$ cat src/rtl/sys_ctrl_param.sv
// sys_ctrl_param: UART command-frame decoder driving REG_FILE and ALU.
// Decodes AA/BB/CC/DD frames, returns read data or ALU results (LS word first)
// to the TX serialiser, and reports bad opcodes, stalls and dropped RX words
// through ERR_FLAG plus an ERR_CODE response where a reply is owed.
module sys_ctrl_param #(
  parameter int                    DATA_WIDTH     = 8,
  parameter int                    ADDR_WIDTH     = 4,
  parameter int                    ALU_OUT_WIDTH  = 16,
  parameter int                    TIMEOUT_CYCLES = 4096,
  parameter logic [DATA_WIDTH-1:0] ERR_CODE       = 8'hEE
) (
  input  logic                     CLK,
  input  logic                     RST,
  input  logic [DATA_WIDTH-1:0]    RX_P_DATA,
  input  logic                     RX_D_VALID,
  input  logic [DATA_WIDTH-1:0]    RD_DATA,
  input  logic                     RD_DATA_VALID,
  input  logic [ALU_OUT_WIDTH-1:0] ALU_OUT,
  input  logic                     OUT_VALID,
  input  logic                     BUSY,
  output logic                     ALU_EN,
  output logic [3:0]               ALU_FUN,
  output logic                     CLK_EN,
  output logic [ADDR_WIDTH-1:0]    ADDR,
  output logic                     WR_EN,
  output logic                     RD_EN,
  output logic [DATA_WIDTH-1:0]    WR_DATA,
  output logic [DATA_WIDTH-1:0]    TX_P_DATA,
  output logic                     TX_D_VALID,
  output logic                     CLK_DIV_EN,
  output logic                     ERR_FLAG
);

  localparam int NWORDS = ALU_OUT_WIDTH / DATA_WIDTH;
  localparam int IDXW   = (NWORDS > 1) ? $clog2(NWORDS) : 1;
  localparam int CW     = (TIMEOUT_CYCLES > 2) ? $clog2(TIMEOUT_CYCLES) : 1;

  localparam logic [3:0] S_IDLE     = 4'd0;
  localparam logic [3:0] S_WR_ADDR  = 4'd1;
  localparam logic [3:0] S_WR_DATA  = 4'd2;
  localparam logic [3:0] S_RD_ADDR  = 4'd3;
  localparam logic [3:0] S_RD_WAIT  = 4'd4;
  localparam logic [3:0] S_OP_A     = 4'd5;
  localparam logic [3:0] S_OP_B     = 4'd6;
  localparam logic [3:0] S_ALU_FN   = 4'd7;
  localparam logic [3:0] S_ALU_WAIT = 4'd8;
  localparam logic [3:0] S_TX_SEND  = 4'd9;

  localparam logic [DATA_WIDTH-1:0] OPC_WR  = DATA_WIDTH'(8'hAA);
  localparam logic [DATA_WIDTH-1:0] OPC_RD  = DATA_WIDTH'(8'hBB);
  localparam logic [DATA_WIDTH-1:0] OPC_ALU = DATA_WIDTH'(8'hCC);
  localparam logic [DATA_WIDTH-1:0] OPC_NOP = DATA_WIDTH'(8'hDD);

  logic [3:0]                         state;
  logic [CW-1:0]                      cnt;
  logic [NWORDS-1:0][DATA_WIDTH-1:0]  txbuf;
  logic [IDXW-1:0]                    tx_idx;
  logic [IDXW-1:0]                    tx_last;
  logic                               active;
  logic                               tmo;

  // The UART divider is never gated by this block.
  assign CLK_DIV_EN = 1'b1;

  // Timeout fires only in states that wait on a frame byte or on REG_FILE/ALU;
  // a word arriving in the same cycle takes precedence.
  always_comb begin
    active = (state != S_IDLE) && (state != S_TX_SEND);
    tmo    = active && !RX_D_VALID && (cnt == CW'(TIMEOUT_CYCLES - 1));
  end

  // Frame decode, register/ALU strobes, response buffering and TX handshake.
  // Every state change also clears the inter-byte counter.
  always_ff @(posedge CLK or negedge RST) begin
    if (!RST) begin
      state      <= S_IDLE;
      cnt        <= '0;
      txbuf      <= '0;
      tx_idx     <= '0;
      tx_last    <= '0;
      ALU_EN     <= 1'b0;
      ALU_FUN    <= '0;
      CLK_EN     <= 1'b0;
      ADDR       <= '0;
      WR_EN      <= 1'b0;
      RD_EN      <= 1'b0;
      WR_DATA    <= '0;
      TX_P_DATA  <= '0;
      TX_D_VALID <= 1'b0;
      ERR_FLAG   <= 1'b0;
    end else begin
      WR_EN    <= 1'b0;
      RD_EN    <= 1'b0;
      ALU_EN   <= 1'b0;
      ERR_FLAG <= 1'b0;
      if (RX_D_VALID)  cnt <= '0;
      else if (active) cnt <= cnt + CW'(1);

      case (state)
        S_IDLE: if (RX_D_VALID) begin
          cnt <= '0;
          case (RX_P_DATA)
            OPC_WR:  state <= S_WR_ADDR;
            OPC_RD:  state <= S_RD_ADDR;
            OPC_ALU: state <= S_OP_A;
            OPC_NOP: begin state <= S_ALU_FN; CLK_EN <= 1'b1; end
            default: begin
              ERR_FLAG <= 1'b1;
              txbuf    <= ALU_OUT_WIDTH'(ERR_CODE);
              tx_last  <= '0;
              state    <= S_TX_SEND;
            end
          endcase
        end
        S_WR_ADDR, S_RD_ADDR, S_WR_DATA, S_OP_A, S_OP_B, S_ALU_FN: begin
          if (RX_D_VALID) begin
            cnt <= '0;
            case (state)
              S_WR_ADDR: begin ADDR <= RX_P_DATA[ADDR_WIDTH-1:0]; state <= S_WR_DATA; end
              S_WR_DATA: begin WR_DATA <= RX_P_DATA; WR_EN <= 1'b1; state <= S_IDLE; end
              S_RD_ADDR: begin ADDR <= RX_P_DATA[ADDR_WIDTH-1:0]; RD_EN <= 1'b1; state <= S_RD_WAIT; end
              S_OP_A: begin
                ADDR <= '0; WR_DATA <= RX_P_DATA; WR_EN <= 1'b1; state <= S_OP_B;
              end
              S_OP_B: begin
                ADDR <= ADDR_WIDTH'(1); WR_DATA <= RX_P_DATA; WR_EN <= 1'b1;
                CLK_EN <= 1'b1; state <= S_ALU_FN;
              end
              default: begin ALU_FUN <= RX_P_DATA[3:0]; ALU_EN <= 1'b1; state <= S_ALU_WAIT; end
            endcase
          end else if (tmo) begin
            // Stalled frame: drop it silently; the ALU clock is released too.
            ERR_FLAG <= 1'b1;
            CLK_EN   <= 1'b0;
            cnt      <= '0;
            state    <= S_IDLE;
          end
        end
        S_RD_WAIT, S_ALU_WAIT: begin
          if (RX_D_VALID) ERR_FLAG <= 1'b1;
          if (state == S_RD_WAIT && RD_DATA_VALID) begin
            txbuf   <= ALU_OUT_WIDTH'(RD_DATA);
            tx_last <= '0;
            cnt     <= '0;
            state   <= S_TX_SEND;
          end else if (state == S_ALU_WAIT && OUT_VALID) begin
            txbuf   <= ALU_OUT;
            tx_last <= IDXW'(NWORDS - 1);
            CLK_EN  <= 1'b0;
            cnt     <= '0;
            state   <= S_TX_SEND;
          end else if (tmo) begin
            ERR_FLAG <= 1'b1;
            txbuf    <= ALU_OUT_WIDTH'(ERR_CODE);
            tx_last  <= '0;
            CLK_EN   <= 1'b0;
            cnt      <= '0;
            state    <= S_TX_SEND;
          end
        end
        S_TX_SEND: begin
          if (RX_D_VALID) ERR_FLAG <= 1'b1;
          // Request held until the serialiser shows BUSY; the next word waits
          // for BUSY to fall again.
          if (TX_D_VALID) begin
            if (BUSY) begin
              TX_D_VALID <= 1'b0;
              if (tx_idx == tx_last) begin
                tx_idx <= '0;
                state  <= S_IDLE;
              end else begin
                tx_idx <= tx_idx + IDXW'(1);
              end
            end
          end else if (!BUSY) begin
            TX_P_DATA  <= txbuf[tx_idx];
            TX_D_VALID <= 1'b1;
          end
        end
        default: state <= S_IDLE;
      endcase
    end
  end

endmodule

$ cat config.mk
export PLATFORM = ihp-sg13g2
export DESIGN_NAME = sys_ctrl_param
export DESIGN_NICKNAME = d
export VERILOG_FILES = /design/src/rtl/sys_ctrl_param.sv
export SDC_FILE = /design/constraint.sdc
export NUM_CORES = 1
export LEC_CHECK = 0
export ABC_CLOCK_PERIOD_IN_PS = 2530
export BUFFER_PORTS_ARGS = -buffer_cell sg13g2_buf_2
export CORE_MARGIN = 22
export CORE_UTILIZATION = 30
export CTS_CLUSTER_DIAMETER = 80
export CTS_CLUSTER_SIZE = 8
export DETAILED_ROUTE_END_ITERATION = 12
export GPL_TIMING_DRIVEN = 0
export SLEW_MARGIN = 5
export SYNTH_ARGS = -nofsm -noshare
export SYNTH_HDL_FRONTEND = slang
export SYNTH_SLANG_ARGS = --single-unit
export TNS_END_PERCENT = 30
$ cat constraint.sdc
create_clock -name CLK -period 2.53 [get_ports CLK]
set_input_delay 0.1265 -clock CLK [delete_from_list [all_inputs] [get_ports CLK]]
set_output_delay 0.1265 -clock CLK [all_outputs]
set_load 0.05 [all_outputs]
======== Word-level counts from Yosys, hierarchy flattened ========
Cells that the tools add are included.
word-level totals
  memories ................................ 0
  bits in writable memories ............... 0
  flip-flop bits (word level) ............. 64
  memory bits (read-only) ................. 0
  latch bits .............................. 0
  bits of input ports ..................... 38
operators by class
  bitwise gates (word level) .............. 3
  multipliers ............................. 0
  reduce and logical (&&, ||, !) cells .... 25
  shift-type cells ........................ 0
  add/subtract/negate cells ............... 2
  equal/unequal tests ..................... 26
  mux-type cells .......................... 63
  div/mod/pow operators ................... 0
  $lt $le $gt $ge ......................... 1
operators with widths
  cell                   number
  $mux 12                7
  $mux 16                5
  $mux 4                 9
  $pmux 12 s3            1
  $eq 8x8->1 const B     4
  $pmux 16 s2            1
  $pmux 4 s4             2
  $mux 1                 31
  $pmux 4 s5             1
  $eq 4x3->1 const B     4
  $mux 8                 2
  $reduce_and 3->1       5
  $add 12x1->12 const B  1
  $eq 12x12->1 const B   1
  $ne 2x2->1 const B     6
  $pmux 4 s3             1
  $eq 4x2->1 const B     2
  $eq 4x4->1 const B     2
  $ne 4x4->1 const B     2
  $ne 3x3->1 const B     2
  $reduce_and 6->1       1
  $reduce_bool 3->1      2
  $reduce_or 6->1        1
  $logic_and 1x1->1      5
  19 further kinds       22

======== Longest topological paths before layout ========
Gate-level depths: netlist of run 1.
  depth after elaboration ................. 8
  gate-level depth with buffers ........... 8
  gate-level depth less buffers ........... 6

======== Worst setup path before layout of run 1 ========
OpenSTA, ideal clock, no wires.
  path kind ............................... register to register
  start ................................... reg state[0]
  end ..................................... reg txbuf[1] (netlist name)
  buffers on the path ..................... 1
  arrival time ............................ 1.275 ns
  period minus slack after synthesis ...... 1.397 ns
  cell stages (with the launch flop) ...... 8
  slack ................................... 1.133 ns
  cell sequence ........................... dfrbpq_1 > buf_8 > xor2_1 > o21ai_1 > nor2_2 > nand4_1 > a21oi_2 > mux2_1
on the way
  cells in the longest elaborated chain, start to end .. 6
  elaborated cells on any way between the ends .. 19
  classes of those cells .................. eq/ne: 6; mux: 3; reduce/logical: 10
ends and longest elaborated chain
  item                                                    RTL line  RTL
  start, declared                                         54        logic [3:0] state;
  start signal, assigned                                  76        state <= S_IDLE;
  start signal, assigned                                  103       OPC_WR: state <= S_WR_ADDR;
  start signal, assigned                                  104       OPC_RD: state <= S_RD_ADDR;
  $ne 4x4->1 / $reduce_bool 4->1 (equally long branches)  68        active = (state != S_IDLE) && (state != S_TX_SEND);
  $logic_and 1x1->1                                       68
  $logic_and 1x1->1 (2 in series)                         69        tmo = active && !RX_D_VALID && (cnt == CW'(TIMEOUT_CYCLES - 1));
  $ne 4x4->1 (no source line)                             --
  $reduce_and 4->1 (no source line)                       --
  end signal, assigned                                    109       txbuf <= ALU_OUT_WIDTH'(ERR_CODE);
  end signal, assigned                                    142       txbuf <= ALU_OUT_WIDTH'(RD_DATA);
  end signal, assigned                                    154       txbuf <= ALU_OUT_WIDTH'(ERR_CODE);
  end, declared                                           56        logic [NWORDS-1:0][DATA_WIDTH-1:0] txbuf;
Parallel ways exist; a longest one is shown, timed or not.
A chain may end at the register's enable or synchronous reset.

======== Worst setup path after layout of run 1 ========
  start ................................... reg state[0]
  end ..................................... reg txbuf[11] (netlist name)
Same word-level chain as after synthesis.

==> results of run 1 <==
## kinds of logic after synthesis
family                 synth area share [%]
AO/OA/AOI/OAI                          11.7
XOR/XNOR                               3.78
buffers and inverters                  5.23
flip-flops                             54.5
multiplexers                           7.25
other                                 0.126
AND/OR/NAND/NOR                        17.4
## per-layer routing
metal / wire length [um] / part of all wire, % / global-route usage [%] / up-vias
Metal5: 0 / 0 / 0 / -
Metal1: - / - / - / 1421
Metal3: 4900 / 40 / 7.35 / 36
Metal2: 7130 / 58 / 14.1 / 1213
Metal4: 181 / 1.5 / 0 / 0
## cells in the mapped netlist
cell type,instances,area (um2)
sg13g2_nand2_1,33,240
sg13g2_buf_1,14,102
sg13g2_a22oi_1,12,130
sg13g2_buf_8,2,47.2
sg13g2_nor3_2,1,16.3
sg13g2_o21ai_1,30,272
sg13g2_inv_1,28,152
sg13g2_or2_1,4,36.3
sg13g2_xor2_1,9,131
sg13g2_and4_1,3,43.5
sg13g2_tiehi,1,7.26
sg13g2_a221oi_1,2,29.0
sg13g2_or3_1,2,25.4
sg13g2_and2_1,5,45.4
sg13g2_dfrbpq_1,64,3140
sg13g2_xnor2_1,6,87.1
sg13g2_nand3b_1,1,12.7
sg13g2_nand4_1,5,54.4
sg13g2_nor3_1,6,54.4
sg13g2_a21oi_1,18,163
sg13g2_or4_1,1,14.5
sg13g2_nor2b_1,14,127
sg13g2_nor2_2,1,10.9
sg13g2_nand3_1,8,72.6
sg13g2_a21o_1,5,63.5
sg13g2_nor2_1,27,196
sg13g2_nand2b_1,6,54.4
sg13g2_mux2_1,23,417
sg13g2_a21oi_2,1,14.5
## layout by cell type (no fill, tap or decap), drive strengths merged, types with 14 or more instances in the layout
| cell | count |
|---|---|
| buf | 126 |
| o21ai | 30 |
| dfrbpq | 64 |
| nand2 | 33 |
| inv | 28 |
| dlygate4sd3 | 15 |
| a21oi | 19 |
| nor2b | 14 |
| nor2 | 28 |
| mux2 | 23 |
## through the flow
stage               utilization [%]  worst slack (ns)  cell area, um2
detailed placement             34.8             0.428            6550
floorplan                         -              1.13            5760
finish                         38.2             0.433            7190
CTS                            38.0             0.423            7140
global route                   38.2             0.280            7190
global placement               33.8             0.883            6360
## flip-flops by register name, summed over array words and instances (netlist names), 4 cells and up
name       cells
WR_DATA        8
TX_P_DATA      8
state          4
ALU_FUN        4
ADDR           4
cnt           12
txbuf         16
## where the power goes
part	internal [mW]	switching [mW]
registers	1.81	0.102
logic	0.523	0.822
clock network	0.475	0.272
## final cells by class
cell class	count	share of cell area (%)
clock buffers	17	5.45
tie cells	1	0.101
multi-input cells	223	32.2
inverters	28	2.12
plain buffers	16	2.07
flip-flops and latches	64	43.6
repair buffers	108	14.5
## worst paths after layout
check                      depth (start not counted)                       end                     start  slack [ns]
setup / recovery                                  10     txbuf[11]$_DFFE_PN0P_      state[0]$_DFFE_PN0P_        0.43
hold reg to reg                                    2  TX_P_DATA[3]$_DFFE_PN0P_  TX_P_DATA[3]$_DFFE_PN0P_        0.28
setup reg to reg                                  10     txbuf[11]$_DFFE_PN0P_      state[0]$_DFFE_PN0P_        0.43
min in group asynchronous                          2      txbuf[2]$_DFFE_PN0P_                       RST        0.13
hold / removal                                     2    ALU_FUN[2]$_DFFE_PN0P_              RX_P_DATA[2]        0.03
max in group asynchronous                          5           RD_EN$_DFF_PN0_                       RST        1.63
## what timing repair did
action,in CTS,in global routing
hold buffers,12,3
endpoints found under the hold margin,12,3
setup buffers,0,0
## worst max-delay path, cell delays in order, from the launching register on
cell             delay (ns)
sg13g2_dfrbpq_1        0.19
sg13g2_buf_8           0.08
sg13g2_buf_1           0.15
sg13g2_xor2_1          0.17
sg13g2_o21ai_1         0.19
sg13g2_nor2_2          0.17
sg13g2_nand4_1         0.28
sg13g2_a21oi_2         0.31
sg13g2_buf_8           0.15
sg13g2_buf_1           0.18
sg13g2_o21ai_1         0.10
==> results.json, run 1 <==
{
  "floorplan_row_count": 36,
  "net_count_after_synthesis": 370,
  "multi_input_area_mm2": 0.00231,
  "nNetsFinal": 497,
  "min_period_over_period_pct": 82.9,
  "grt_start_max_net_pins": 17,
  "count_of_inserted_antenna_diode_cells": 0,
  "cts.htree.levels": 4,
  "grt_use_total_pct": 5.16,
  "cp_launch_type": "register",
  "layout-drive-gt1-share_pct": 19.5,
  "tritoncts": "done",
  "fin_worst_skew_ns": 0.00459,
  "avgRoutedWirePerCell_um": 26.7,
  "finalHoldViolations": 0,
  "fin_hold_ws_ns": 0.0266,
  "netlist-cell-type-count": 29,
  "post_cts_resized": 0,
  "routed_wirelength_um": 12200,
  "vias_per_cell": 5.84,
  "worst_hold_path_type": "input pin to register",
  "max_cap_violations": 0,
  "number_of_antenna_violations_at_the_first_check_in_global_routing": 0,
  "yosysWarnings": 1,
  "ys_ff_latch": 64,
  "detail_route.iter0.violations": 103,
  "timing.setup.critical_path_class": "register to register",
  "synthToLayoutAreaGrowth_pct": 24.9,
  "fillerInstances": 1177,
  "leakagePower_nw": 769,
  "sequential_cell_area_mm2": 0.00314,
  "critPathMaxFanout": 8,
  "cts.root.buffer_cell": "sg13g2_buf_4",
  "initial_core_util_pct": 30.6,
  "timing.critical_path.required_ns": 2.73,
  "ant_nets": 0,
  "io_buffer_count": 67,
  "timing_worst_slew_pin_value_ns": 0.331,
  "power_density_mw_per_mm2": 557,
  "floorplan.die.width_um": 183,
  "grt_pass1_vias": 2771,
  "clkLatencyLatePin_ns": 0.33,
  "grt_first_pass_wirelength_um": 19000,
  "globalplace.congestion": 0.503,
  "end_kind": "register",
  "design.die.area_mm2": 0.0333,
  "final_max_slew_viols": 0,
  "setup-tns-final_ns": 0,
  "crit_arrival_ns": 2.30,
  "min_period_ns": 2.10,
  "detailedPlacementHpwl_um": 9650,
  "power.ir.vdd_worst_mv": 5.23,
  "final_cells": 457,
  "remaining_drc_errors": 0,
  "taps": 0,
  "timing.final.setup_violations": 0,
  "post_synth_instance_area_mm2": 0.00576,
  "floorplan.core_area_mm2": 0.0188,
  "global_route.overflow_total": 0,
  "die_y_um": 183,
  "drv_fanout": 1,
  "clk_path_buf_depth": 2,
  "failed_checks": "fanout limit",
  "seq_area_frac_synth_pct": 54.5,
  "total_power_mw": 4.01,
  "maxSlewHeadroom_pct": 86.8,
  "run_status": "complete, but fails checks",
  "clkTransAtPathRegs_ns": 0.03,
  "pin_count": 69,
  "timing.fmax_mhz": 477,
  "clock-sinks": 64,
  "synthesis.instances": 332,
  "grt_setup_unrepaired": "no",
  "drt_pre_antenna_iters": 4,
  "num_vias": 2670,
  "postSynthAreaPerCell_um2": 17.3,
  "place_inst": 425,
  "cts_made_buffers": 17
}
Power figures use the tool's default switching activity.
==> run 2, diff against run 1 <==
ABC_CLOCK_PERIOD_IN_PS = 1800   (was 2530)
clock period = 1.8 ns   (was 2.53 ns; I/O delays follow)
==> results.json, run 2 (synthesized netlist as in run 1, its figures left out) <==
{
  "setup-tns-final_ns": 0,
  "detail_route.iter0.violations": 108,
  "cts.htree.levels": 4,
  "synthToLayoutAreaGrowth_pct": 27.8,
  "critical_path_cell_list": "buf_1, buf_1, inv_1, and4_1, buf_1, buf_2, or3_1, buf_1, buf_1, nor2_1",
  "grt_pass1_vias": 2813,
  "end_kind": "register",
  "timing_worst_slew_pin_value_ns": 0.332,
  "timing.final.setup_violations": 0,
  "globalplace.congestion": 0.503,
  "floorplan_row_count": 36,
  "cp_launch_type": "register",
  "grt_use_total_pct": 5.21,
  "grt_setup_unrepaired": "yes",
  "min_period_over_period_pct": 90.9,
  "largest_register_ff_count": 16,
  "routed-wl-metal4_um": 245,
  "path_delay_family": "buffers and inverters",
  "timing.setup.critical_path_class": "register to register",
  "final_max_slew_viols": 0,
  "tritoncts": "done",
  "floorplan.die.width_um": 183,
  "most_common_cell_on_crit_path": "sg13g2_buf_1",
  "grt_first_pass_wirelength_um": 19200,
  "drv_fanout": 1,
  "pin_count": 69,
  "vias_per_cell": 5.74,
  "critPathMaxFanout": 8,
  "crit_arrival_ns": 1.84,
  "worst_hold_path_type": "input pin to register",
  "initial_core_util_pct": 30.6,
  "detailedPlacementHpwl_um": 9650,
  "layout_common_cells": "sg13g2_buf_2, sg13g2_dfrbpq_1, sg13g2_buf_1, sg13g2_nand2_1, sg13g2_o21ai_1",
  "drt_pre_antenna_iters": 4,
  "timing.critical_path.required_ns": 2.00,
  "cts_made_buffers": 17,
  "floorplan.core_area_mm2": 0.0188,
  "final_cells": 470,
  "reg_top3": "txbuf: 16 flops, cnt: 12 flops",
  "clock-sinks": 64,
  "avgRoutedWirePerCell_um": 26.2,
  "cts.root.buffer_cell": "sg13g2_buf_4",
  "metal2Wirelength_um": 7160,
  "design.die.area_mm2": 0.0333,
  "clk_path_buf_depth": 2,
  "clkLatencyLatePin_ns": 0.33,
  "place_inst": 425,
  "timing.fmax_mhz": 611,
  "fin_worst_skew_ns": 0.00475,
  "remaining_drc_errors": 0,
  "io_buffer_count": 67,
  "taps": 0,
  "num_vias": 2700,
  "clkTransAtPathRegs_ns": 0.03,
  "ant_nets": 0,
  "run_status": "complete, but fails checks",
  "placed_area_mm2": 0.00655,
  "crit_path_top_delay_cell": "sg13g2_dfrbpq_1",
  "routed_wirelength_um": 12300,
  "layout.cell_area.non_filler_mm2": 0.00735,
  "number_of_antenna_violations_at_the_first_check_in_global_routing": 0,
  "nNetsFinal": 510,
  "die_y_um": 183,
  "leakagePower_nw": 763,
  "failed_checks": "fanout limit",
  "detailroute.wirelength.metal3_um": 4910,
  "min_period_ns": 1.64,
  "global_route.overflow_total": 0,
  "mostFrequentLayoutCell": "sg13g2_buf_2",
  "power_density_mw_per_mm2": 773,
  "count_of_inserted_antenna_diode_cells": 0,
  "grt_start_max_net_pins": 17,
  "maxSlewHeadroom_pct": 86.7,
  "power.ir.vdd_worst_mv": 6.77,
  "cp.buffers_inverters": 7,
  "finalHoldViolations": 0,
  "max_cap_violations": 0,
  "worst_path_largest_cell_delay_ns": 0.21,
  "layout-drive-gt1-share_pct": 20.4,
  "largest_register": "txbuf"
}
[run 2: cell type report]
class	instances	area, um2
Inverter	28	152
Clock buffer	17	392
Buffer	16	149
Sequential cell	64	3140
Timing Repair Buffer	121	1200
Fill cell	1165	11500
Tie cell	1	7.26
Multi-Input combinational cell	223	2320
[run 2: report_power, final]
part	switching, mW	internal (mW)	total (mW)
combinational	1.17	0.773	1.94
sequential	0.142	2.54	2.69
clock	0.383	0.668	1.05
[run 2: what timing repair did]
| action | 4_1_cts | 5_1_grt |
|---|---|---|
| gates resized for setup | 1 | 6 |
| setup buffers | 2 | 5 |
| pin swaps | 2 | 3 |
| hold buffers | 20 | 1 |
| endpoints found under the hold margin | 21 | 1 |
| endpoints found under the setup margin | 16 | 30 |
[run 2: per-layer routing]
layer	vias to the layer above	GRT usage (%)	share of wire (%)
Metal1	1445	-	-
Metal2	1211	14.2	58
Metal3	44	7.43	40
Metal4	0	0	2.0
Metal5	-	0	0
[run 2: path summary, 6_finish.rpt]
check,from,to,slack [ns],cells after the start
worst max-delay path,state[3]$_DFFE_PN0P_,cnt[1]$_DFF_PN0_,0.16,10
worst min-delay path,OUT_VALID,CLK_EN$_DFFE_PN0P_,0.03,4
worst max register to register,state[3]$_DFFE_PN0P_,cnt[1]$_DFF_PN0_,0.16,10
worst min register to register,TX_P_DATA[3]$_DFFE_PN0P_,TX_P_DATA[3]$_DFFE_PN0P_,0.28,2
max in group asynchronous,RST,RD_EN$_DFF_PN0_,0.95,5
min in group asynchronous,RST,txbuf[2]$_DFFE_PN0P_,0.09,2
[run 2: worst register-to-register path, delay by kind of cell, from the launching register on]
kind | cells | stage delay, ns
buffers and inverters | 7 | 0.92
flip-flops | 1 | 0.21
AND/OR/NAND/NOR | 3 | 0.38
[run 2: per-stage QoR]
| stage | hold WS [ns] | setup slack, ns | power (mW) | util (%) |
|---|---|---|---|---|
| floorplan | 0.173 | 0.403 | 4.02 | - |
| global placement | 0.252 | 0.153 | 4.49 | 33.8 |
| detailed placement | 0.256 | -0.302 | 4.59 | 34.8 |
| CTS | 0.00772 | 0.0189 | 5.69 | 38.7 |
| global route | 0.00602 | -0.00127 | 5.97 | 39.1 |
| finish | 0.0258 | 0.163 | 5.68 | 39.1 |
==> run 3, diff against run 2 <==
CORE_ASPECT_RATIO = 1.1   (was unset)
==> results.json, run 3 (synthesized netlist as in run 1, its figures left out) <==
{
  "timing_worst_slew_pin_value_ns": 0.362,
  "power.ir.vdd_worst_mv": 16.9,
  "cp_launch_type": "register",
  "die_y_um": 189,
  "end_kind": "register",
  "tritoncts": "done",
  "cts.htree.levels": 4,
  "synthToLayoutAreaGrowth_pct": 30.9,
  "ant_nets": 0,
  "clock-sinks": 64,
  "finalHoldViolations": 0,
  "design.die.area_mm2": 0.0333,
  "pin_count": 69,
  "detail_route.iter0.violations": 133,
  "cts.root.buffer_cell": "sg13g2_buf_8",
  "layout_common_cells": "sg13g2_buf_2, sg13g2_dfrbpq_1, sg13g2_buf_1, sg13g2_nand2_1, sg13g2_o21ai_1",
  "final_cells": 459,
  "timing.fmax_mhz": 592,
  "floorplan_row_count": 38,
  "maxSlewHeadroom_pct": 85.6,
  "floorplan.die.width_um": 176,
  "grt_start_max_net_pins": 17,
  "fin_worst_skew_ns": 0.00535,
  "power_density_mw_per_mm2": 854,
  "initial_core_util_pct": 30.5,
  "drt_pre_antenna_iters": 4,
  "min_period_over_period_pct": 93.9,
  "worst_hold_path_type": "input pin to register",
  "vias_per_cell": 5.77,
  "globalplace.congestion": 0.518,
  "layout-drive-gt1-share_pct": 20.5,
  "fillerInstances": 1176,
  "number_of_antenna_violations_at_the_first_check_in_global_routing": 0,
  "avgRoutedWirePerCell_um": 26.8,
  "place_worst_setup_slack_ns": -0.279,
  "crit_arrival_ns": 1.85,
  "utilization_pct": 39.9,
  "layout.cell_area.non_filler_mm2": 0.00753,
  "num_vias": 2650,
  "clkTransAtPathRegs_ns": 0.03,
  "clkLatencyLatePin_ns": 0.29,
  "timing.critical_path.required_ns": 1.96,
  "timing.setup.critical_path_class": "register to register",
  "remaining_drc_errors": 0,
  "critPathMaxFanout": 8,
  "timing.final.setup_violations": 0,
  "min_period_ns": 1.69,
  "final_critical_path_setup_slack_ns": 0.110,
  "place_inst": 425,
  "taps": 0,
  "io_buffer_count": 67,
  "largest_register": "txbuf",
  "mostFrequentLayoutCell": "sg13g2_buf_2",
  "grt_use_total_pct": 5.11,
  "failed_checks": "fanout limit",
  "count_of_inserted_antenna_diode_cells": 0,
  "detailedPlacementHpwl_um": 9770,
  "routed_wirelength_um": 12300,
  "cts_made_buffers": 17,
  "clk_path_buf_depth": 2,
  "reg_top3": "txbuf: 16 flops, cnt: 12 flops",
  "grt_setup_unrepaired": "yes",
  "grt_pass1_vias": 2661,
  "placed_area_mm2": 0.00655,
  "largest_register_ff_count": 16,
  "nNetsFinal": 499,
  "grt_first_pass_wirelength_um": 18600,
  "drv_fanout": 1,
  "max_cap_violations": 0,
  "leakagePower_nw": 759,
  "global_route.overflow_total": 0,
  "final_max_slew_viols": 0,
  "floorplan.core_area_mm2": 0.0189,
  "run_status": "complete, but fails checks"
}
## run 3: cell types whose count changed in the layout (fill, tap and decap cells not counted)
cell and delta:
sg13g2_nor2b_1 +1, sg13g2_buf_4 -1, sg13g2_dlygate4sd3_1 -10, sg13g2_nor2b_2 -1, sg13g2_buf_1 -1, sg13g2_buf_16 +16
sg13g2_nor2_2 -1, sg13g2_nor2_1 +1, sg13g2_buf_8 -15
## run 3: worst paths after layout
path                                          startpoint                       end  slack (ns)  cells after the start
worst max-delay path                state[0]$_DFFE_PN0P_  TX_P_DATA[7]$_DFFE_PN0P_        0.11                      9
worst min-delay path                        RX_P_DATA[6]    WR_DATA[6]$_DFFE_PN0P_        0.01                      2
worst max register to register      state[0]$_DFFE_PN0P_  TX_P_DATA[7]$_DFFE_PN0P_        0.11                      9
worst min register to register  TX_P_DATA[3]$_DFFE_PN0P_  TX_P_DATA[3]$_DFFE_PN0P_        0.28                      2
max in group asynchronous                            RST      state[2]$_DFFE_PN0P_        1.09                      4
min in group asynchronous                            RST        ERR_FLAG$_DFF_PN0_        0.16                      2
## run 3: layout make-up
class	instances	area, um2	share of cell area [%]
tie	1	7.26	0.0963
inverter	28	152	2.02
sequential	64	3140	41.6
timing repair buffer	110	1030	13.7
clock buffer	17	749	9.95
buffer	16	149	1.97
multi-input combinational	223	2310	30.7
## run 3: per-layer routing
metal   global-route usage [%]  vias up  wire length, um  share of wire [%]
Metal5                       0        -                0                  0
Metal4                       0        0              285                2.3
Metal3                    6.78       37             4520                 37
Metal2                    14.6     1187             7490                 61
Metal1                       -     1426                -                  -
## run 3: stage by stage
step	TNS [ns]	total power [mW]	hold slack, ns
floorplan	0	4.02	0.173
detailed placement	-2.40	4.60	0.258
global route	-0.324	6.70	0.00179
CTS	0	6.45	0.00207
global placement	0	4.49	0.253
finish	0	6.43	0.0132
## run 3: timing repair
item,4_1_cts,5_1_grt
hold buffers,9,2
endpoints found under the setup margin,16,30
setup buffers,2,4
cloned,0,0
resized for setup,0,5
pin swaps,2,2
endpoints found under the hold margin,9,2
## run 3: power by group
part / internal (mW) / switching, mW / total, mW
clock network: 1.33 / 0.493 / 1.82
logic: 0.754 / 1.16 / 1.92
registers: 2.55 / 0.148 / 2.70
## run 3: worst max-delay path, stage by stage, from the launching register on
cell             delay [ns]
sg13g2_dfrbpq_1        0.18
sg13g2_buf_8           0.07
sg13g2_buf_1           0.14
sg13g2_nor2b_1         0.20
sg13g2_nand3b_1        0.25
sg13g2_or3_1           0.18
sg13g2_buf_1           0.13
sg13g2_buf_1           0.13
sg13g2_buf_1           0.16
sg13g2_o21ai_1         0.11
